`config.mk`:
```
export PLATFORM = ihp-sg13g2
export DESIGN_NAME = lzc_norm_pipe
export DESIGN_NICKNAME = d
export VERILOG_FILES = /design/src/rtl/fp_add_pkg.sv /design/src/rtl/lzc_comb.sv /design/src/rtl/lzc_norm_pipe.sv
export SDC_FILE = /design/constraint.sdc
export NUM_CORES = 1
export LEC_CHECK = 0
export BUFFER_PORTS_ARGS = -buffer_cell sg13g2_buf_4
export CORE_MARGIN = 25
export CORE_UTILIZATION = 30
export DETAILED_ROUTE_END_ITERATION = 16
export GPL_TIMING_DRIVEN = 0
export PLACE_DENSITY_LB_ADDON = 0.15
export SYNTH_ARGS = -nofsm -noshare
export SYNTH_HDL_FRONTEND = slang
export SYNTH_SLANG_ARGS = --single-unit
```
`constraint.sdc`:
```
create_clock -name clk -period 1.42 [get_ports clk]
set_input_delay 0.071 -clock clk [delete_from_list [all_inputs] [get_ports clk]]
set_output_delay 0.071 -clock clk [all_outputs]
set_load 0.02 [all_outputs]
```
`src/rtl/fp_add_pkg.sv`:
```
// Shared definitions for the fp adder mantissa datapath.
//   MANT_W     : mantissa word width used by the adder
//   TAG_W_DFLT : default sideband tag width
//   clog2_cnt  : width needed to hold a count in the range 0..width
package fp_add_pkg;

  localparam int MANT_W     = 27;
  localparam int TAG_W_DFLT = 4;

  function automatic int clog2_cnt(input int width);
    return $clog2(width + 1);
  endfunction

endpackage

```
`src/rtl/lzc_comb.sv`:
```
// Combinational leading-zero counter, MSB counts as position 0.
//   data_i : word to scan
//   zero_o : data_i is all zeros
//   lzc_o  : number of leading zeros (WIDTH when data_i is zero)
// The word is padded at the LSB end to a power of two and reduced by a
// heap-indexed binary tree: node i has children 2i (more significant half)
// and 2i+1, and the leaves are nodes P/2 .. P-1.
module lzc_comb
  import fp_add_pkg::*;
#(
  parameter int  WIDTH = MANT_W,
  localparam int CNT_W = clog2_cnt(WIDTH)
) (
  input  logic [WIDTH-1:0] data_i,
  output logic             zero_o,
  output logic [CNT_W-1:0] lzc_o
);

  localparam int LOGP = $clog2(WIDTH);
  localparam int P    = 1 << LOGP;

  logic [P-1:0]    pw;
  logic            z_n   [1:P-1];
  logic [LOGP-1:0] cnt_n [1:P-1];

  // Zero padding below the LSB never changes the count of a non-zero word.
  always_comb begin
    pw = '0;
    pw[P-1 -: WIDTH] = data_i;
  end

  for (genvar m = 0; m < P / 2; m++) begin : g_leaf
    localparam int HB = P - 1 - 2 * m;
    assign z_n[P/2+m]   = ~(pw[HB] | pw[HB-1]);
    assign cnt_n[P/2+m] = pw[HB] ? '0 : LOGP'(1);
  end

  // When the upper half is empty the count is the upper half's size plus
  // the lower half's count; otherwise the upper half decides alone.
  for (genvar i = 1; i < P / 2; i++) begin : g_node
    localparam int D  = $clog2(i + 1) - 1;
    localparam int CH = P >> (D + 1);
    assign z_n[i]   = z_n[2*i] & z_n[2*i+1];
    assign cnt_n[i] = z_n[2*i] ? (LOGP'(CH) + cnt_n[2*i+1]) : cnt_n[2*i];
  end

  assign zero_o = z_n[1];
  assign lzc_o  = z_n[1] ? CNT_W'(WIDTH) : CNT_W'(cnt_n[1]);

endmodule

```
`src/rtl/lzc_norm_pipe.sv`:
```
// Two-stage leading-zero count and normalise pipeline for the post-add
// mantissa. Stage 1 counts leading zeros and clamps the shift to in_lim,
// stage 2 applies the left shift. Valid/ready on both sides, no skid buffer.
//   clk, rst_n                      : clock, synchronous active-low reset
//   in_valid/in_ready               : input handshake
//   in_data, in_lim, in_tag         : mantissa, max shift, sideband tag
//   out_valid/out_ready             : output handshake
//   out_data                        : normalised mantissa
//   out_lzc, out_shift              : leading-zero count, shift applied
//   out_zero, out_lim_hit, out_tag  : zero flag, clamp flag, tag
module lzc_norm_pipe
  import fp_add_pkg::*;
#(
  parameter int  WIDTH = MANT_W,
  parameter int  TAG_W = TAG_W_DFLT,
  localparam int CNT_W = clog2_cnt(WIDTH)
) (
  input  logic             clk,
  input  logic             rst_n,
  input  logic             in_valid,
  output logic             in_ready,
  input  logic [WIDTH-1:0] in_data,
  input  logic [CNT_W-1:0] in_lim,
  input  logic [TAG_W-1:0] in_tag,
  output logic             out_valid,
  input  logic             out_ready,
  output logic [WIDTH-1:0] out_data,
  output logic [CNT_W-1:0] out_lzc,
  output logic [CNT_W-1:0] out_shift,
  output logic             out_zero,
  output logic             out_lim_hit,
  output logic [TAG_W-1:0] out_tag
);

  function automatic logic [CNT_W-1:0] clamp_shift(input logic [CNT_W-1:0] lzc,
                                                   input logic [CNT_W-1:0] lim,
                                                   input logic             zero);
    if (zero)       return '0;
    else if (lzc > lim) return lim;
    else            return lzc;
  endfunction

  logic             lzc_zero;
  logic [CNT_W-1:0] lzc_cnt;

  logic             vld_p1_q, vld_p2_q;
  logic             adv_p1, adv_p2, accept;

  logic [WIDTH-1:0] data_p1_q;
  logic [TAG_W-1:0] tag_p1_q;
  logic [CNT_W-1:0] lzc_p1_q, shift_p1_q, shift_p1_d;
  logic             zero_p1_q, hit_p1_q, hit_p1_d;
  logic [WIDTH-1:0] data_p2_d;

  lzc_comb #(.WIDTH(WIDTH)) u_lzc (
    .data_i (in_data),
    .zero_o (lzc_zero),
    .lzc_o  (lzc_cnt)
  );

  assign adv_p2   = !vld_p2_q || out_ready;
  assign adv_p1   = !vld_p1_q || adv_p2;
  assign in_ready = rst_n && adv_p1;
  assign accept   = in_valid && in_ready;

  always_ff @(posedge clk) begin
    if (!rst_n) begin
      vld_p1_q <= 1'b0;
      vld_p2_q <= 1'b0;
    end else begin
      if (adv_p1) vld_p1_q <= accept;
      if (adv_p2) vld_p2_q <= vld_p1_q;
    end
  end

  // ---- stage 1: count and clamp ----
  assign shift_p1_d = clamp_shift(lzc_cnt, in_lim, lzc_zero);
  assign hit_p1_d   = !lzc_zero && (lzc_cnt > in_lim);

  always_ff @(posedge clk) begin
    if (accept) begin
      data_p1_q  <= in_data;
      tag_p1_q   <= in_tag;
      lzc_p1_q   <= lzc_cnt;
      shift_p1_q <= shift_p1_d;
      zero_p1_q  <= lzc_zero;
      hit_p1_q   <= hit_p1_d;
    end
  end

  // ---- stage 2: normalising shift ----
  assign data_p2_d = data_p1_q << shift_p1_q;

  always_ff @(posedge clk) begin
    if (!rst_n) begin
      out_data    <= '0;
      out_lzc     <= '0;
      out_shift   <= '0;
      out_zero    <= 1'b0;
      out_lim_hit <= 1'b0;
      out_tag     <= '0;
    end else if (adv_p2 && vld_p1_q) begin
      out_data    <= data_p2_d;
      out_lzc     <= lzc_p1_q;
      out_shift   <= shift_p1_q;
      out_zero    <= zero_p1_q;
      out_lim_hit <= hit_p1_q;
      out_tag     <= tag_p1_q;
    end
  end

  assign out_valid = vld_p2_q;

endmodule

```
`ihp-sg13g2_excerpts/config.mk`:
```
# Some lines of ihp-sg13g2/config.mk
# A value set with ?= is a default, which the design's own settings replace.
export DONT_USE_CELLS += \
sg13g2_lgcp_1 \
sg13g2_sighold \
sg13g2_slgcp_1 \
sg13g2_dfrbp_2
export MIN_ROUTING_LAYER    ?= Metal2
export MAX_ROUTING_LAYER    ?= Metal5
```
`ihp-sg13g2_excerpts/tech.lef`:
```
# Some lines of ihp-sg13g2/lef/sg13g2_tech.lef
LAYER Metal2
  TYPE ROUTING ;
  DIRECTION VERTICAL ;
  PITCH 0.48 ;
  WIDTH 0.20 ;
END Metal2
LAYER Metal3
  TYPE ROUTING ;
  DIRECTION HORIZONTAL ;
  PITCH 0.42 ;
  WIDTH 0.20 ;
END Metal3
LAYER Metal4
  TYPE ROUTING ;
  DIRECTION VERTICAL ;
  PITCH 0.48 ;
  WIDTH 0.20 ;
END Metal4
LAYER Metal5
  TYPE ROUTING ;
  DIRECTION HORIZONTAL ;
  PITCH 0.42 ;
  WIDTH 0.20 ;
END Metal5
# Some lines of ihp-sg13g2/lef/sg13g2_stdcell.lef
SITE CoreSite
  CLASS CORE ;
  SIZE 0.48 BY 3.78 ;
END CoreSite
```
`ihp-sg13g2_excerpts/setRC.tcl`:
```
# Some lines of ihp-sg13g2/setRC.tcl
# Resistance in kohm and capacitance in pF, per um of wire. Final timing uses extracted values instead.
set_layer_rc -layer Metal2 -resistance 2.53519E-03 -capacitance 1.69121E-04
set_layer_rc -layer Metal3 -resistance 1.54329E-03 -capacitance 1.82832E-04
set_layer_rc -layer Metal4 -resistance 6.31424E-04 -capacitance 1.66454E-04
set_layer_rc -layer Metal5 -resistance 6.84051E-04 -capacitance 8.57431E-05
set_wire_rc -signal -resistance 2.07259E-03 -capacitance 1.73072E-04
set_wire_rc -clock -resistance 2.48603E-03 -capacitance 1.44812E-04
```
`ihp-sg13g2_excerpts/cells.lib`:
```
/* Excerpt of the cell library that the flow read, with its values unchanged. It holds, for a
   selection of cell families, the type with the most instances after synthesis of the first run.
   Some cells of the worst setup path after synthesis of the first run are included. Some of that
   path's arcs have their delay table, with only the index points near the path's slews and loads.
   Where several tables fit an arc's edges, the slowest sets its delay; tables that set no delay on
   this path are left out. Further tables are examples, with their first few index points only.
   Other cells, attributes and tables are omitted. */
/* ihp-sg13g2/lib/sg13g2_stdcell_typ_1p20V_25C.lib */
library (sg13g2_stdcell_typ_1p20V_25C) {
  delay_model : table_lookup;
  capacitive_load_unit (1,pf);
  leakage_power_unit : "1pW";
  time_unit : "1ns";
  voltage_unit : "1V";
  nom_temperature : 25;
  nom_voltage : 1.2;
  operating_conditions (sg13g2_stdcell_typ_1p20V_25C) {
    process : 1;
    temperature : 25;
    voltage : 1.2;
  }
  power_lut_template (POWER_7x7ds1) {
    variable_1 : input_transition_time;
    variable_2 : total_output_net_capacitance;
  }
  lu_table_template (TIMING_DELAY_7x7ds1) {
    variable_1 : input_net_transition;
    variable_2 : total_output_net_capacitance;
  }
  power_lut_template (passive_POWER_7x1ds1) {
    variable_1 : input_transition_time;
  }
  cell (sg13g2_a21oi_1) {
    area : 9.072;
    cell_leakage_power : 114.477;
    pin (Y) {
      direction : "output";
      function : "!((A1*A2)+B1)";
    }
    pin (A1) {
      direction : "input";
      capacitance : 0.00301392;
      rise_capacitance : 0.00298592;
      fall_capacitance : 0.00304192;
    }
    pin (A2) {
      direction : "input";
      capacitance : 0.00304949;
      rise_capacitance : 0.00309582;
      fall_capacitance : 0.00300316;
    }
    pin (B1) {
      direction : "input";
      capacitance : 0.00287829;
      rise_capacitance : 0.0029488;
      fall_capacitance : 0.00280779;
    }
  }
  cell (sg13g2_a221oi_1) {
    area : 14.5152;
    pin (Y) {
      direction : "output";
      function : "!((A1*A2)+(B1*B2)+C1)";
      timing () {
        related_pin : "B1";
        timing_sense : negative_unate;
        timing_type : combinational;
        when : "(A1 * !A2 * B2 * !C1)";
        cell_rise (TIMING_DELAY_7x7ds1) {
          index_1 ("0.0186, 0.0966");
          index_2 ("0.001, 0.0234, 0.039");
          values ( \
            "0.0954356, 0.296232, 0.433787", \
            "0.122105, 0.32595, 0.464102" \
          );
        }
      }
    }
    pin (A1) {
      direction : "input";
      capacitance : 0.00296655;
      rise_capacitance : 0.00294125;
      fall_capacitance : 0.00299185;
    }
    pin (A2) {
      direction : "input";
      capacitance : 0.00300247;
      rise_capacitance : 0.00305076;
      fall_capacitance : 0.00295419;
    }
    pin (B1) {
      direction : "input";
      capacitance : 0.00292453;
      rise_capacitance : 0.00291621;
      fall_capacitance : 0.00293285;
    }
    pin (B2) {
      direction : "input";
      capacitance : 0.00302059;
      rise_capacitance : 0.00308525;
      fall_capacitance : 0.00295594;
    }
    pin (C1) {
      direction : "input";
      capacitance : 0.0028559;
      rise_capacitance : 0.00293337;
      fall_capacitance : 0.00277843;
    }
  }
  cell (sg13g2_and2_1) {
    area : 9.072;
    pin (X) {
      direction : "output";
      function : "(A*B)";
      timing () {
        related_pin : "B";
        timing_sense : positive_unate;
        timing_type : combinational;
        cell_rise (TIMING_DELAY_7x7ds1) {
          index_1 ("0.0186, 0.0966, 0.174");
          index_2 ("0.001, 0.0234");
          values ( \
            "0.0708644, 0.139707", \
            "0.101782, 0.171414", \
            "0.12286, 0.19369" \
          );
        }
      }
    }
    pin (A) {
      direction : "input";
      capacitance : 0.00254256;
      rise_capacitance : 0.00254437;
      fall_capacitance : 0.00254074;
    }
    pin (B) {
      direction : "input";
      capacitance : 0.00253612;
      rise_capacitance : 0.0025895;
      fall_capacitance : 0.00248274;
    }
  }
  cell (sg13g2_buf_8) {
    area : 23.5872;
    pin (X) {
      direction : "output";
      function : "A";
      timing () {
        related_pin : "A";
        timing_sense : positive_unate;
        timing_type : combinational;
        cell_rise (TIMING_DELAY_7x7ds1) {
          index_1 ("0.0186, 0.0966");
          index_2 ("0.001, 0.1872");
          values ( \
            "0.0558704, 0.128711", \
            "0.0936785, 0.167695" \
          );
        }
      }
    }
    pin (A) {
      direction : "input";
      capacitance : 0.00856578;
      rise_capacitance : 0.00870885;
      fall_capacitance : 0.00842272;
    }
  }
  cell (sg13g2_dfrbpq_1) {
    area : 48.9888;
    cell_leakage_power : 510.516;
    pin (Q) {
      direction : "output";
      function : "IQ";
    }
    pin (CLK) {
      direction : "input";
      capacitance : 0.00276968;
      rise_capacitance : 0.00296935;
      fall_capacitance : 0.00253673;
      internal_power () {
        rise_power (passive_POWER_7x1ds1) {
          index_1 ("0.0186, 0.0966, 0.174");
          values ( \
            "0.0110468, 0.0106605, 0.0106869" \
          );
        }
      }
    }
    pin (D) {
      direction : "input";
      capacitance : 0.00141962;
      rise_capacitance : 0.00140953;
      fall_capacitance : 0.00142972;
    }
    pin (RESET_B) {
      direction : "input";
      capacitance : 0.00508666;
      rise_capacitance : 0.00509659;
      fall_capacitance : 0.00507838;
    }
    ff (IQ,IQN) {
      clear : "RESET_B'";
      clocked_on : "CLK";
      next_state : "D";
    }
  }
  cell (sg13g2_mux2_1) {
    area : 18.144;
    cell_leakage_power : 246.339;
    pin (X) {
      direction : "output";
      function : "(!S*A0)+(S*A1)";
      internal_power () {
        related_pin : "S";
        rise_power (POWER_7x7ds1) {
          index_1 ("0.0186, 0.0966, 0.174");
          index_2 ("0.001, 0.0234");
          values ( \
            "0.00907677, 0.00945737", \
            "0.00898543, 0.00934673", \
            "0.00895423, 0.00924473" \
          );
        }
      }
    }
    pin (A0) {
      direction : "input";
      capacitance : 0.00278055;
      rise_capacitance : 0.00282301;
      fall_capacitance : 0.00273808;
    }
    pin (A1) {
      direction : "input";
      capacitance : 0.00288461;
      rise_capacitance : 0.0029269;
      fall_capacitance : 0.00284232;
    }
    pin (S) {
      direction : "input";
      capacitance : 0.00505031;
      rise_capacitance : 0.00509659;
      fall_capacitance : 0.00500403;
    }
  }
  cell (sg13g2_nand2_1) {
    area : 7.2576;
    cell_leakage_power : 81.2456;
    pin (Y) {
      direction : "output";
      function : "!(A*B)";
    }
    pin (A) {
      direction : "input";
      capacitance : 0.00288593;
      rise_capacitance : 0.00292764;
      fall_capacitance : 0.00284422;
    }
    pin (B) {
      direction : "input";
      capacitance : 0.00297812;
      rise_capacitance : 0.00309603;
      fall_capacitance : 0.0028602;
    }
  }
  cell (sg13g2_nand4_1) {
    area : 10.8864;
    pin (Y) {
      direction : "output";
      function : "!(A*B*C*D)";
      timing () {
        related_pin : "B";
        timing_sense : negative_unate;
        timing_type : combinational;
        cell_fall (TIMING_DELAY_7x7ds1) {
          index_1 ("0.0186, 0.0966");
          index_2 ("0.001, 0.0234");
          values ( \
            "0.0712232, 0.249198", \
            "0.0971045, 0.281225" \
          );
        }
      }
    }
    pin (A) {
      direction : "input";
      capacitance : 0.00287103;
      rise_capacitance : 0.00290247;
      fall_capacitance : 0.00283958;
    }
    pin (B) {
      direction : "input";
      capacitance : 0.00301034;
      rise_capacitance : 0.00310698;
      fall_capacitance : 0.00291369;
    }
    pin (C) {
      direction : "input";
      capacitance : 0.00302907;
      rise_capacitance : 0.00313842;
      fall_capacitance : 0.00291972;
    }
    pin (D) {
      direction : "input";
      capacitance : 0.00299934;
      rise_capacitance : 0.00312127;
      fall_capacitance : 0.00287742;
    }
  }
  cell (sg13g2_nor2_1) {
    area : 7.2576;
    cell_leakage_power : 82.9235;
    pin (Y) {
      direction : "output";
      function : "!(A+B)";
    }
    pin (A) {
      direction : "input";
      capacitance : 0.00304068;
      rise_capacitance : 0.00301218;
      fall_capacitance : 0.00306918;
    }
    pin (B) {
      direction : "input";
      capacitance : 0.00291906;
      rise_capacitance : 0.00299277;
      fall_capacitance : 0.00284534;
    }
  }
  cell (sg13g2_nor4_2) {
    area : 21.7728;
    pin (Y) {
      direction : "output";
      function : "!(A+B+C+D)";
      timing () {
        related_pin : "C";
        timing_sense : negative_unate;
        timing_type : combinational;
        cell_rise (TIMING_DELAY_7x7ds1) {
          index_1 ("0.0186, 0.0966");
          index_2 ("0.001, 0.0468");
          values ( \
            "0.0914896, 0.366506", \
            "0.115165, 0.392629" \
          );
        }
      }
    }
    pin (A) {
      direction : "input";
      capacitance : 0.00575888;
      rise_capacitance : 0.00569235;
      fall_capacitance : 0.0058254;
    }
    pin (B) {
      direction : "input";
      capacitance : 0.00571716;
      rise_capacitance : 0.00569981;
      fall_capacitance : 0.0057345;
    }
    pin (C) {
      direction : "input";
      capacitance : 0.00567206;
      rise_capacitance : 0.00570015;
      fall_capacitance : 0.00564397;
    }
    pin (D) {
      direction : "input";
      capacitance : 0.00553397;
      rise_capacitance : 0.00571868;
      fall_capacitance : 0.00534926;
    }
  }
  cell (sg13g2_or3_1) {
    area : 12.7008;
    pin (X) {
      direction : "output";
      function : "(A+B+C)";
      timing () {
        related_pin : "A";
        timing_sense : positive_unate;
        timing_type : combinational;
        cell_rise (TIMING_DELAY_7x7ds1) {
          index_1 ("0.0186, 0.0966");
          index_2 ("0.001, 0.0234");
          values ( \
            "0.0645564, 0.132197", \
            "0.105442, 0.173477" \
          );
        }
      }
    }
    pin (A) {
      direction : "input";
      capacitance : 0.00259423;
      rise_capacitance : 0.00260481;
      fall_capacitance : 0.00258366;
    }
    pin (B) {
      direction : "input";
      capacitance : 0.00252763;
      rise_capacitance : 0.00256438;
      fall_capacitance : 0.00249088;
    }
    pin (C) {
      direction : "input";
      capacitance : 0.00240308;
      rise_capacitance : 0.00249939;
      fall_capacitance : 0.00230678;
    }
  }
}
```
[Word level (Yosys, flattened, before mapping)]
Cells that the tools add are included.
Storage, ports and cells
  output and inout bits: 45
  input port bits: 40
  bits in registers: 88
  word-level logic and storage cells: 108
Cells by class
  reduce and logical (&&, ||, !) cells: 9
  mux-type cells: 30
  $lt $le $gt $ge: 1
  add/subtract/negate cells: 13
  bitwise operators: 40
  shifts and indexed selects: 1
Operators with widths (number)
  2-to-1 mux 5 bit: 16
  adder 2 x 5 -> 5 bit, first input constant: 7
  left shift 27 x 5 -> 27 bit: 1
  adder 3 x 5 -> 5 bit, first input constant: 3
  2-to-1 mux 1 bit: 14
  NOT 1 bit: 14
  bitwise AND 1 bit: 13
  OR 1 bit: 13
  adder 4 x 5 -> 5 bit, first input constant: 2
  adder 5 bit, first input constant: 1
  greater-than comparator 5 bit: 1
  logical AND 1 bit: 4
  zero test 1 bit: 3
  logical OR 1 bit: 2

[Depth between registers and ports, before layout]
Gate-level depths: netlist of the first run.
  depth after elaboration: 11
  depth in mapped cells: 10
  mapped depth without buffers: 8

[By module]
From an unflattened synthesis of the first run, not the netlist that was laid out.
Unflattened totals
  cells, all modules: 494
  area, all modules: 9726.1 um^2
By module, submodules not included
  lzc_norm_pipe: area each 9189.0 um^2, cells an instance 439, instances 1, seq. area each 4311.0 um^2
  lzc_comb: area each 537.1 um^2, cells an instance 55, instances 1, seq. area each 0.0 um^2

[Worst setup path before layout of the first run]
OpenSTA, ideal clock, no wires.
  path kind: input -> register
  start point: input in_data[18]
  end point: register shift_p1_q[1]
  required time: 1.289 ns
  setup slack: -0.008 ns
  stages: 9
  library setup time: 0.131 ns
  arrival: 1.296 ns
  buffers on the path: 2
  cell sequence: or4_2 > nor4_2 > a221oi_1 > buf_4 > a221oi_1 > and2_1 > buf_8 > or3_1 > nand4_1
On the way
  longest elaborated chain between the ends: 10
  elaborated cells between the ends (all ways): 15
  those cells by class: 1 x add/sub; 1 x order compare; 7 x mux; 6 x bitwise
RTL lines
  start, declared: RTL line lzc_norm_pipe.sv:22  | input logic [WIDTH-1:0] in_data,
  OR 1 bit: RTL line lzc_comb.sv:34  | assign z_n[P/2+m] = ~(pw[HB] | pw[HB-1]);
  NOT 1 bit: RTL line lzc_comb.sv:34
  bitwise AND 1 bit: RTL line lzc_comb.sv:43  | assign z_n[i] = z_n[2*i] & z_n[2*i+1];
  2-to-1 mux 5 bit: RTL line lzc_comb.sv:44  | assign cnt_n[i] = z_n[2*i] ? (LOGP'(CH) + cnt_n[2*i+1]) : cnt_n[2*i];
  adder 4 x 5 -> 5 bit: RTL line lzc_comb.sv:44
  2-to-1 mux 5 bit (2 in series): RTL line lzc_comb.sv:44
  2-to-1 mux 5 bit: RTL line lzc_comb.sv:48  | assign lzc_o = z_n[1] ? CNT_W'(WIDTH) : CNT_W'(cnt_n[1]);
  greater-than comparator 5 bit: RTL line lzc_norm_pipe.sv:39  | else if (lzc > lim) return lim;
  2-to-1 mux 5 bit: RTL line lzc_norm_pipe.sv:39
  end signal, assigned: RTL line lzc_norm_pipe.sv:85  | shift_p1_q <= shift_p1_d;
  end, declared: RTL line lzc_norm_pipe.sv:51  | logic [CNT_W-1:0] lzc_p1_q, shift_p1_q, shift_p1_d;
Several ways; a longest one is shown, not always the timed one.
A chain may end at the register's enable or synchronous reset.

[Worst setup path in the final report of the first run]
  start point: register shift_p1_q[1]
  end point: register out_data[14]
On the way
  longest elaborated chain between the ends: 1
RTL lines
  left shift 27 x 5 -> 27 bit: RTL line lzc_norm_pipe.sv:92  | assign data_p2_d = data_p1_q << shift_p1_q;
  end signal, assigned: RTL line lzc_norm_pipe.sv:103  | out_data <= data_p2_d;
  end, declared: RTL line lzc_norm_pipe.sv:27  | output logic [WIDTH-1:0] out_data,
Every way passes these cells.

[Cells and area after synthesis of the first run, for the excerpt's cell types]
Instances and area
  mux2_1: number 110, area of all instances 1995.8 um^2
  dfrbpq_1: number 88, area of all instances 4311.0 um^2
  nor2_1: number 52, area of all instances 377.4 um^2
  a21oi_1: number 35, area of all instances 317.5 um^2
  nand2_1: number 33, area of all instances 239.5 um^2
  and2_1: number 16, area of all instances 145.2 um^2
  a221oi_1: number 6, area of all instances 87.1 um^2
  buf_8: number 1, area of all instances 23.6 um^2
  nor4_2: number 1, area of all instances 21.8 um^2
  or3_1: number 1, area of all instances 12.7 um^2
  nand4_1: number 1, area of all instances 10.9 um^2
  types not in the excerpt (23): number 180, area of all instances 1719.1 um^2
  all cells: number 524, area of all instances 9261.5 um^2

[Worst setup path after synthesis of the first run, arc by arc]
OpenSTA, ideal clock, no wires.
Start of the path
  path kind: input -> register
  arrival at the input port: 0.0710 ns
Arcs
  or4_2: pins A -> X, transitions fall -> fall, input transition 0.0000 ns, fanout 3, load capacitance 0.0115 pF, cell delay 0.2496 ns
  nor4_2: pins C -> Y, transitions fall -> rise, input transition 0.0664 ns, fanout 6, load capacitance 0.0203 pF, cell delay 0.2228 ns
  a221oi_1: pins A1 -> Y, transitions rise -> fall, input transition 0.2313 ns, fanout 1, load capacitance 0.0036 pF, cell delay 0.1396 ns
  buf_4: pins A -> X, transitions fall -> fall, input transition 0.1071 ns, fanout 5, load capacitance 0.0149 pF, cell delay 0.1130 ns
  a221oi_1: pins B1 -> Y, transitions fall -> rise, input transition 0.0295 ns, fanout 2, load capacitance 0.0048 pF, cell delay 0.1337 ns
  and2_1: pins B -> X, transitions rise -> rise, input transition 0.1296 ns, fanout 1, load capacitance 0.0087 pF, cell delay 0.1349 ns
  buf_8: pins A -> X, transitions rise -> rise, input transition 0.0530 ns, fanout 7, load capacitance 0.0206 pF, cell delay 0.0802 ns
  or3_1: pins A -> X, transitions rise -> rise, input transition 0.0254 ns, fanout 1, load capacitance 0.0031 pF, cell delay 0.0745 ns
  nand4_1: pins B -> Y, transitions rise -> fall, input transition 0.0255 ns, fanout 1, load capacitance 0.0014 pF, cell delay 0.0770 ns
At the end point
  arrival: 1.2962 ns
  required time: 1.2885 ns
  setup slack: -0.0077 ns

==> flow_metrics.py, run 1 <==
metrics = {
    "worst_setup_path": {
        "timing.reg2reg.setup_slack_ps": -30,
        "timing.critical_path.slowest_stage_cell": "a21oi_1",
        "rr_startpoint": "shift_p1_q[1]",
        "critical_path_most_common_cell": "buf_16",
        "critPathArrivalTime_ps": 1620,
        "critical-path-max-stage-delay_ps": 220,
        "ff2ff_path_depth": 12,
        "sequence_of_cells_on_the_critical_path": "buf_8 > buf_16 > buf_16 > buf_16 > buf_2 > nor2_1 > a22oi_1 > a21oi_1 > nand2_1 > o21ai_1 > a22oi_1 > nor2_1",
        "setup.worst_path.end_class": "flop",
        "worstSetupPathType": "reg -> reg",
        "critPathRequiredTime_ps": 1600,
        "critPathLaunchType": "flop",
        "crit_fanout": 7,
        "timing.rr.end": "out_data[14]",
    },
    "hold_path": {
        "whs_endpoint": "out_shift[2]",
        "hold_path_depth": 2,
        "hold_path.startpoint": "rst_n",
        "worst_hold_path_type": "in -> reg",
    },
    "floorplan": {
        "placement_rows": 46,
        "die_area_mm2": 0.0509,
        "taps": 0,
        "design.portCount": 85,
        "std_cell_core_area_mm2": 0.0305,
        "die_y_um": 226,
        "chipWidth_um": 226,
        "floorplan.initialDensity_pct": 30.4,
    },
    "global_route": {
        "first_global_vias": 4930,
        "grt_first_pass_wirelength_um": 35400,
        "grt_usage_pct": 6.18,
        "grt_start_max_net_pins": 17,
        "grt_overflow": 0,
        "number_of_antenna_violations_at_the_first_check_in_global_routing": 0,
    },
    "sta": {
        "hold_ws_ps": 16.4,
        "total_negative_slack_ps": -79.8,
        "tightestPinTransition_ps": 260,
        "period_share_pct": 102,
        "report.final.slew_viol_count": 0,
        "max_slew_margin_pct": 89.6,
        "fanout_violations": 1,
        "report.final.hold_viol_count": 0,
        "period_needed_ps": 1450,
        "final_critical_path_setup_slack_ps": -27.0,
        "rsz0062_at_grt": "yes",
        "fin_skew_ps": 5.26,
        "final_report_setup_violation_count": 4,
        "fmaxAchievable_mhz": 691,
    },
    "power_and_ir_drop": {
        "pwr-share-seq_pct": 48.2,
        "p_sw_mw": 1.62,
        "peakVddDrop_mv": 12.2,
        "clk_pwr_share_pct": 32.5,
        "sw_frac_of_total_pct": 20.9,
        "post-layout-total-power_mw": 7.77,
        "p_int_mw": 6.15,
        "static_leakage_nw": 1170,
        "power_per_cell_area_mw_per_mm2": 585,
        "power_frac_comb_pct": 19.3,
    },
    "place": {
        "dpl-instance-area_mm2": 0.0113,
        "io_buffer_count": 83,
        "detailed_place_hpwl_um": 18500,
        "gp_congestion": 0.522,
    },
    "cells_and_area": {
        "nets": 843,
        "synthToLayoutAreaGrowth_pct": 43.3,
        "layout.core_utilization_pct": 43.6,
        "layout.filler_cells": 1845,
        "stdcell_area_mm2": 0.0133,
        "insertedDiodeCount": 0,
        "final_layout_size_suffix_gt1_share_pct": 20.1,
        "multi_input_comb_area_mm2": 0.00468,
        "sequential_cell_area_mm2": 0.00431,
    },
    "routing": {
        "drt-total-wl_um": 23000,
        "drt_first_pass_iters": 4,
        "detail_route.drc_violations": 0,
        "drt.antenna.violating_nets": 0,
        "detail_route.iter0.violations": 193,
        "wl_metal2_um": 12200,
        "metal4_length_um": 272,
        "wl_per_cell_um": 28.5,
        "vias_per_cell": 5.64,
        "routed-via-count": 4559,
        "dr_wl_metal3_um": 10500,
    },
    "yosys": {
        "yosysWarnings": 1,
        "ys_ff_latch": 88,
        "post_synth_top_area_share_pct": 46.5,
        "synth.top_cells.by_count": "110 x mux2_1, 88 x dfrbpq_1, 52 x nor2_1, 35 x a21oi_1, 33 x nand2_1",
        "ys_types": 34,
        "synth_comb_area_leader": "multiplexers",
        "synth.mux.area_fraction_pct": 22.4,
        "synth.yosys.seq_area_share_pct": 46.5,
        "syn-cell-area_mm2": 0.00926,
        "synth_compound_area_share_pct": 11.4,
        "syn_inst": 524,
        "postSynth.topFlopCell": "dfrbpq_1",
        "synth.avg_cell_area_um2": 17.7,
        "post_synth_and_or_nand_nor_area_fraction_pct": 15.5,
        "most_frequent_cell_after_synthesis": "mux2_1",
        "yosys.area_share.xor_xnor_pct": 0,
        "yosys.area.top_type": "dfrbpq_1",
        "post_synth_main_area_contributors": "dfrbpq_1 47%, mux2_1 22%, nor2_1 4.1%",
    },
    "cts": {
        "clock_tree.buffer_depth": 2,
        "clk_root_buffer_cell": "buf_8",
        "tritoncts": "built",
        "cts_made_buffers": 17,
        "clkSlewWorstSetupHoldPaths_ps": 30,
        "ctsHtreeMaxLevel": 4,
        "clock-sinks": 88,
        "worst_skew_pair.late_latency_ps": 300,
    },
    "outcome": {
        "violations": "fanout limit, setup timing",
        "run_status": "finished, violations left",
    },
    "job": {
        "cap_viol_max_count": 0,
    },
}
timing repair:
item / 4_1_cts / 5_1_grt
resized for setup: 45 / 22
hold buffers: 37 / 0
setup buffers: 4 / 20
pin swaps: 6 / 11
endpoints found under the setup margin: 59 / 63
hold endpoints to repair: 35 / 0
through the flow:
step,setup WS [ps],std cells
2_1_floorplan,0.430,611
3_3_place_gp,-366,694
3_5_place_dp,-603,725
4_1_cts,-15.7,790
5_1_grt,-95.9,809
6_report,-27.0,809
cells by family (layout without fill, tap and decap cells):
kind of cell / Yosys count / count (layout)
other cells: 1 / 88
simple gates: 167 / 167
compound gates: 105 / 105
buf+inv: 50 / 248
flops: 88 / 88
mux: 113 / 113
state kept, by name, indices dropped and copies added (netlist names), 4 cells and up:
register / cells
data_p1_q: 27
out_tag: 4
shift_p1_q: 5
out_shift: 5
lzc_p1_q: 5
tag_p1_q: 4
out_data: 27
out_lzc: 5
cell type report:
| class | instances | area share (%) |
|---|---|---|
| clock inverter | 8 | 0.328 |
| multi-input combinational | 385 | 35.3 |
| clock buffer | 17 | 5.64 |
| inverter | 14 | 0.588 |
| sequential | 88 | 32.5 |
| tie | 88 | 4.81 |
| timing repair buffer | 175 | 18.2 |
| buffer | 34 | 2.68 |
worst max-delay path: cells and delay by family (launching register included):
kind                   cells  cell delay [ps]
and+or+nand+nor            3              210
buffers and inverters      5              380
DFF                        1              200
AOI/OAI and AO/OA          4              530
worst max path at each step:
stage                       start       endpoint  slack, ps  cells after the start
finish              shift_p1_q[1]   out_data[14]        -30                     12
global route        shift_p1_q[1]   out_data[18]       -100                     10
CTS                 shift_p1_q[1]   out_data[18]        -20                     10
detailed placement  shift_p1_q[1]   out_data[18]       -600                     11
global placement      in_data[22]  shift_p1_q[1]       -370                     10
floorplan             in_data[22]  shift_p1_q[1]        0.4                      9
routing by layer:
metal | share of wire [%] | vias up | global-route usage (%)
Metal2 | 53 | 2105 | 15.1
Metal4 | 1.2 | 0 | 0
Metal1 | - | 2408 | -
Metal5 | 0 | - | 0
Metal3 | 46 | 46 | 10.1
power by group through the flow:
stage	Sequential, mW	Clock (mW)	Combinational [mW]
floorplan	3.77	0	0.824
global placement	3.77	0	1.25
detailed placement	3.78	0	1.29
CTS	3.75	2.59	1.45
global route	3.77	2.68	1.64
finish	3.74	2.52	1.50
cell usage in the layout, fill, tap and decap left out, drive strengths merged:
cell,Yosys,routed
nor2b,13,13
nor3,8,8
dfrbpq,88,88
or3,2,2
a21oi,36,36
and3,1,1
a221oi,6,6
inv,14,22
o21ai,31,31
nor4,5,5
or2,9,9
buf,36,189
nand4,1,1
a22oi,26,26
nand2b,12,12
mux2,112,112
dlygate4sd3,0,37
nor2,52,52
nand3b,2,2
nand2,33,33
and2,16,16
mux4,1,1
a21o,6,6
nand3,8,8
tiehi,1,88
or4,5,5
No activity file was read; power rests on OpenSTA's default activity.
==> run 2: changes to the inputs <==
Settings changed: BUFFER_PORTS_ARGS -buffer_cell sg13g2_buf_4 to default, DONT_BUFFER_PORTS from default to 1, SKIP_LAST_GASP from default to 1.
Clock period 1.42 ns to 1.8 ns, I/O delays scaled along.
==> flow_metrics.py, run 2 (same netlist as run 1, synthesis figures left out) <==
metrics = {
    "cts": {
        "clkSlewWorstSetupHoldPaths_ps": 30,
        "tritoncts": "built",
        "clock_tree.buffer_depth": 2,
        "ctsHtreeMaxLevel": 4,
        "cts_made_buffers": 17,
        "clock-sinks": 88,
        "worst_skew_pair.late_latency_ps": 310,
        "clk_root_buffer_cell": "buf_8",
    },
    "cells_and_area": {
        "synthToLayoutAreaGrowth_pct": 24.8,
        "most-common-layout-cells": "110 x mux2_1, 88 x tiehi, 87 x dfrbpq_1",
        "insertedDiodeCount": 0,
        "regs_by_ff_count": "data_p1_q: 27 flops, out_data: 27 flops",
        "layout_commonest_cell": "mux2_1",
        "nets": 738,
        "layout.core_utilization_pct": 37.9,
        "stdcell_area_mm2": 0.0116,
        "final-instance-count-excl-fill": 704,
        "final_layout_size_suffix_gt1_share_pct": 6.25,
    },
    "worst_setup_path": {
        "critPathRequiredTime_ps": 1980,
        "critPathLaunchType": "flop",
        "critPathArrivalTime_ps": 1870,
        "timing.rr.end": "out_data[18]",
        "timing.reg2reg.setup_slack_ps": 120,
        "worstSetupPathType": "reg -> reg",
        "crit_fanout": 8,
        "setup.worst_path.end_class": "flop",
        "ff2ff_path_depth": 10,
        "rr_startpoint": "shift_p1_q[1]",
    },
    "hold_path": {
        "worst_hold_path_type": "in -> reg",
        "hold_path_depth": 2,
        "hold_path.startpoint": "rst_n",
        "whs_endpoint": "out_shift[2]",
    },
    "routing": {
        "drt.antenna.violating_nets": 0,
        "vias_per_cell": 6.03,
        "detail_route.drc_violations": 0,
        "wl_per_cell_um": 32.3,
        "drt-total-wl_um": 22700,
        "detail_route.iter0.violations": 187,
        "routed-via-count": 4242,
        "drt_first_pass_iters": 4,
    },
    "place": {
        "dp_cells": 642,
        "io_buffer_count": 0,
        "gp_congestion": 0.505,
        "dpl-instance-area_mm2": 0.0101,
        "detailed_place_hpwl_um": 18500,
    },
    "floorplan": {
        "chipWidth_um": 226,
        "placement_rows": 46,
        "floorplan.initialDensity_pct": 30.4,
        "std_cell_core_area_mm2": 0.0305,
        "design.portCount": 85,
        "taps": 0,
        "die_y_um": 226,
        "die_area_mm2": 0.0509,
    },
    "sta": {
        "max_slew_margin_pct": 85.7,
        "final_report_setup_violation_count": 0,
        "tightestPinTransition_ps": 359,
        "fmaxAchievable_mhz": 594,
        "fanout_violations": 1,
        "period_needed_ps": 1680,
        "total_negative_slack_ps": 0,
        "report.final.slew_viol_count": 0,
        "rsz0062_at_grt": "no",
        "report.final.hold_viol_count": 0,
        "fin_skew_ps": 19.1,
        "period_share_pct": 93.6,
    },
    "global_route": {
        "number_of_antenna_violations_at_the_first_check_in_global_routing": 0,
        "grt_first_pass_wirelength_um": 34000,
        "globalRoutemetal4Util_pct": 0.128,
        "grt_use_metal2_pct": 14.1,
        "first_global_vias": 4612,
        "grt_overflow": 0,
        "grt_start_max_net_pins": 17,
        "global_route.usage.metal3_pct": 10.4,
        "global_route.peak_usage_layer": "Metal2",
        "grt_usage_pct": 6.07,
    },
    "power_and_ir_drop": {
        "peakVddDrop_mv": 5.13,
        "static_leakage_nw": 1250,
        "power_per_cell_area_mw_per_mm2": 511,
    },
    "outcome": {
        "violations": "fanout limit",
        "run_status": "finished, violations left",
    },
    "job": {
        "cap_viol_max_count": 0,
    },
}
==> run 2: per-stage QoR <==
step                      power (mW)  setup slack (ps)  hold WS (ps)
final                           5.90               115          36.5
after global routing            6.13              19.2          5.65
after CTS                       5.93             -22.4          14.1
after detailed placement        3.87              -175           197
after global placement          3.84              55.3           193
after floorplan                 3.62               353           185
==> run 2: area by class of cell <==
type / instances / area [um^2]
tie cells: 88 / 639
repair buffers: 69 / 853
flip-flops and latches: 88 / 4310
clock buffers: 17 / 749
fillers: 1931 / 18900
multi-input cells: 385 / 4590
inverters: 14 / 78.0
clock inverters: 8 / 43.5
plain buffers: 35 / 292
==> run 2: power breakdown <==
part / switching, mW / total [mW] / internal (mW)
clock network: 0.649 / 1.99 / 1.34
registers: 0.133 / 3.00 / 2.87
logic: 0.437 / 0.906 / 0.469
==> run 2: worst max-delay path by stage <==
stage / from / endpoint / slack (ps)
floorplan: in_data[18] / shift_p1_q[1] / 350
global placement: in_data[18] / shift_p1_q[1] / 60
detailed placement: shift_p1_q[1] / out_data[18] / -170
CTS: shift_p1_q[1] / out_data[18] / -20
global route: out_valid / data_p1_q[2] / 20
finish: shift_p1_q[1] / out_data[18] / 120
==> run 2: timing repair <==
item / 4_1_cts / 5_1_grt
hold endpoints to repair: 37 / 0
setup buffers: 1 / 0
hold buffers: 37 / 0
endpoints found under the setup margin: 27 / 39
pin swaps: 1 / 0
resized for setup: 5 / 8
==> run 2: metal layers <==
layer	share of wire [%]	up-vias	wire length [um]
Metal5	0	-	0
Metal4	2.2	0	506
Metal3	47	73	10700
Metal2	51	1979	11600
Metal1	-	2190	-
==> run 2: critical path: stages (launching register included) <==
cell and delay, ps:
dfrbpq_2 220, buf_2 110, buf_2 150, buf_2 140, buf_4 130, mux2_1 180, mux2_1 150, mux2_1 150
mux2_1 150, a221oi_1 150, nor2_1 50
==> run 3: changes to the inputs <==
Settings changed: ABC_AREA from default to 1, SYNTH_HIERARCHICAL from default to 1.
==> flow_metrics.py, run 3 <==
metrics = {
    "cts": {
        "clk_root_buffer_cell": "buf_8",
        "clkSlewWorstSetupHoldPaths_ps": 30,
        "worst_skew_pair.late_latency_ps": 300,
        "clock-sinks": 88,
        "cts_made_buffers": 17,
        "clock_tree.buffer_depth": 2,
        "ctsHtreeMaxLevel": 4,
        "tritoncts": "built",
    },
    "yosys": {
        "yosys.area.top_type": "dfrbpq_1",
        "syn-cell-area_mm2": 0.00982,
        "yosysWarnings": 4,
        "ys_types": 32,
        "post_synth_main_area_contributors": "dfrbpq_1 44%, nand3_1 14%, nand2_1 11%",
        "postSynth.topFlopCell": "dfrbpq_1",
        "post_synth_and_or_nand_nor_area_fraction_pct": 30.5,
        "synth.avg_cell_area_um2": 14.7,
        "synth.top_cells.by_count": "151 x nand3_1, 143 x nand2_1, 88 x dfrbpq_1, 48 x a21oi_1, 48 x inv_1",
        "post_synth_top_area_share_pct": 43.9,
        "synth_comb_area_leader": "simple AND/OR/NAND/NOR gates",
        "synth.mux.area_fraction_pct": 5.73,
        "ys_ff_latch": 88,
        "synth_compound_area_share_pct": 8.70,
        "yosys.area_share.xor_xnor_pct": 0.148,
        "synth.yosys.seq_area_share_pct": 43.9,
        "syn_inst": 670,
        "most_frequent_cell_after_synthesis": "nand3_1",
    },
    "sta": {
        "fmaxAchievable_mhz": 606,
        "fanout_violations": 1,
        "fin_skew_ps": 11.9,
        "tightestPinTransition_ps": 234,
        "total_negative_slack_ps": 0,
        "rsz0062_at_grt": "no",
        "period_share_pct": 91.7,
        "hold_ws_ps": 17.1,
        "final_report_setup_violation_count": 0,
        "max_slew_margin_pct": 90.7,
        "report.final.slew_viol_count": 0,
        "period_needed_ps": 1650,
        "report.final.hold_viol_count": 0,
    },
    "routing": {
        "drt.antenna.violating_nets": 0,
        "dr_wl_metal3_um": 11900,
        "drt_first_pass_iters": 4,
        "wl_per_cell_um": 28.7,
        "detail_route.iter0.violations": 178,
        "routed-via-count": 4878,
        "vias_per_cell": 5.69,
        "detail_route.drc_violations": 0,
        "wl_metal2_um": 12000,
        "drt-total-wl_um": 24600,
        "metal4_length_um": 688,
    },
    "place": {
        "gp_congestion": 0.497,
        "detailed_place_hpwl_um": 20600,
        "io_buffer_count": 0,
    },
    "floorplan": {
        "die_y_um": 231,
        "design.portCount": 85,
        "chipWidth_um": 231,
        "die_area_mm2": 0.0533,
        "taps": 0,
        "std_cell_core_area_mm2": 0.0320,
        "floorplan.initialDensity_pct": 30.7,
        "placement_rows": 47,
    },
    "worst_setup_path": {
        "critPathLaunchType": "flop",
        "crit_fanout": 8,
        "critPathArrivalTime_ps": 1820,
        "worstSetupPathType": "reg -> reg",
        "critPathRequiredTime_ps": 1970,
        "ff2ff_path_depth": 11,
        "setup.worst_path.end_class": "flop",
    },
    "global_route": {
        "first_global_vias": 5227,
        "globalRoutemetal4Util_pct": 0.0563,
        "grt_start_max_net_pins": 17,
        "number_of_antenna_violations_at_the_first_check_in_global_routing": 0,
        "grt_overflow": 0,
        "grt_usage_pct": 6.19,
        "grt_first_pass_wirelength_um": 37400,
        "global_route.peak_usage_layer": "Metal2",
        "global_route.usage.metal3_pct": 10.8,
        "grt_use_metal2_pct": 14.3,
    },
    "power_and_ir_drop": {
        "static_leakage_nw": 1300,
        "post-layout-total-power_mw": 5.88,
        "p_sw_mw": 1.29,
        "pwr-share-seq_pct": 50.7,
        "power_frac_comb_pct": 15.8,
        "sw_frac_of_total_pct": 21.8,
        "clk_pwr_share_pct": 33.5,
        "peakVddDrop_mv": 7.17,
        "power_per_cell_area_mw_per_mm2": 486,
        "p_int_mw": 4.60,
    },
    "hold_path": {
        "worst_hold_path_type": "in -> reg",
        "hold_path_depth": 4,
    },
    "outcome": {
        "violations": "fanout limit",
        "run_status": "finished, violations left",
    },
    "cells_and_area": {
        "final_layout_size_suffix_gt1_share_pct": 9.68,
        "insertedDiodeCount": 0,
        "synthToLayoutAreaGrowth_pct": 23.2,
        "most-common-layout-cells": "151 x nand3_1, 143 x nand2_1, 88 x dfrbpq_1, 88 x tiehi, 56 x inv_1",
        "nets": 891,
        "layout_commonest_cell": "nand3_1",
        "regs_by_ff_count": "data_p1_q: 27 flops, out_data: 27 flops",
    },
    "job": {
        "cap_viol_max_count": 0,
    },
}
run 3: cell types whose count changed after synthesis, moves of 9 or more:
cell,previous run,this run
inv_1,14,48
mux2_1,110,31
buf_1,29,8
a22oi_1,26,11
buf_8,1,14
nand2_1,33,143
and2_1,16,1
nand2b_1,12,3
nor2_1,52,27
nand3_1,8,151
a21oi_1,35,48
run 3: timing repair:
action / 4_1_cts / 5_1_grt
hold buffers: 34 / 0
resized for setup: 0 / 2
endpoints found under the setup margin: 0 / 7
setup buffers: 0 / 0
endpoints found under the hold margin: 39 / 0
run 3: path summary, 6_finish.rpt:
path / to / start / slack (ps)
hold / removal: shift_p1_q[1] / in_lim[1] / 20
hold reg to reg: out_zero / zero_p1_q / 290
setup reg to reg: out_data[26] / shift_p1_q[0] / 150
setup / recovery: out_data[26] / shift_p1_q[0] / 150
run 3: power by group through the flow:
stage                     Sequential, mW  Combinational, mW  Clock [mW]
after floorplan                     2.96              0.649           0
after global placement              3.01              0.837           0
after detailed placement            3.02              0.875           0
after CTS                           2.99              0.928        2.02
after global routing                3.01               1.04        2.10
final                               2.98              0.927        1.97
run 3: layer usage:
layer,vias to the layer above,part of all wire (%)
Metal1,2598,-
Metal2,2182,49
Metal3,93,48
Metal4,5,2.8
Metal5,-,0.23
run 3: area by class of cell:
cell class,instances,area [um^2]
Inverter,60,370
Tie cell,88,639
Timing Repair Buffer,75,856
Sequential cell,88,4310
Multi-Input combinational cell,479,4420
Buffer,42,706
Fill cell,2071,19900
Clock inverter,8,43.5
Clock buffer,17,749
run 3: worst max-delay path, cell delays in order (launching register included):
cell and delay, ps:
dfrbpq_1 270, buf_16 120, buf_1 170, buf_8 120
buf_1 180, nand2_1 130, nand3_1 80, nand3_1 130
nand3_1 110, nand3_1 90, nor2b_1 90, nor2_1 50
run 3: kinds of logic (layout without fill, tap and decap cells):
family | Yosys count | count (layout)
AOI/OAI and AO/OA | 91 | 91
other | 1 | 88
DFF | 88 | 88
and+or+nand+nor | 356 | 356
buffers and inverters | 102 | 202
muxes | 31 | 31
xor gates and xnor gates | 1 | 1
run 3: per-stage QoR:
| stage | setup WS [ps] | std cells | area, um^2 | utilization (%) |
|---|---|---|---|---|
| final | 149 | 857 | 12100 | 37.8 |
| after global routing | 9.99 | 857 | 12100 | 37.8 |
| after CTS | 16.0 | 857 | 12100 | 37.8 |
| after detailed placement | -129 | 798 | 10700 | 33.6 |
| after global placement | -52.1 | 757 | 10400 | 32.7 |
| after floorplan | 355 | 757 | 10400 | - |
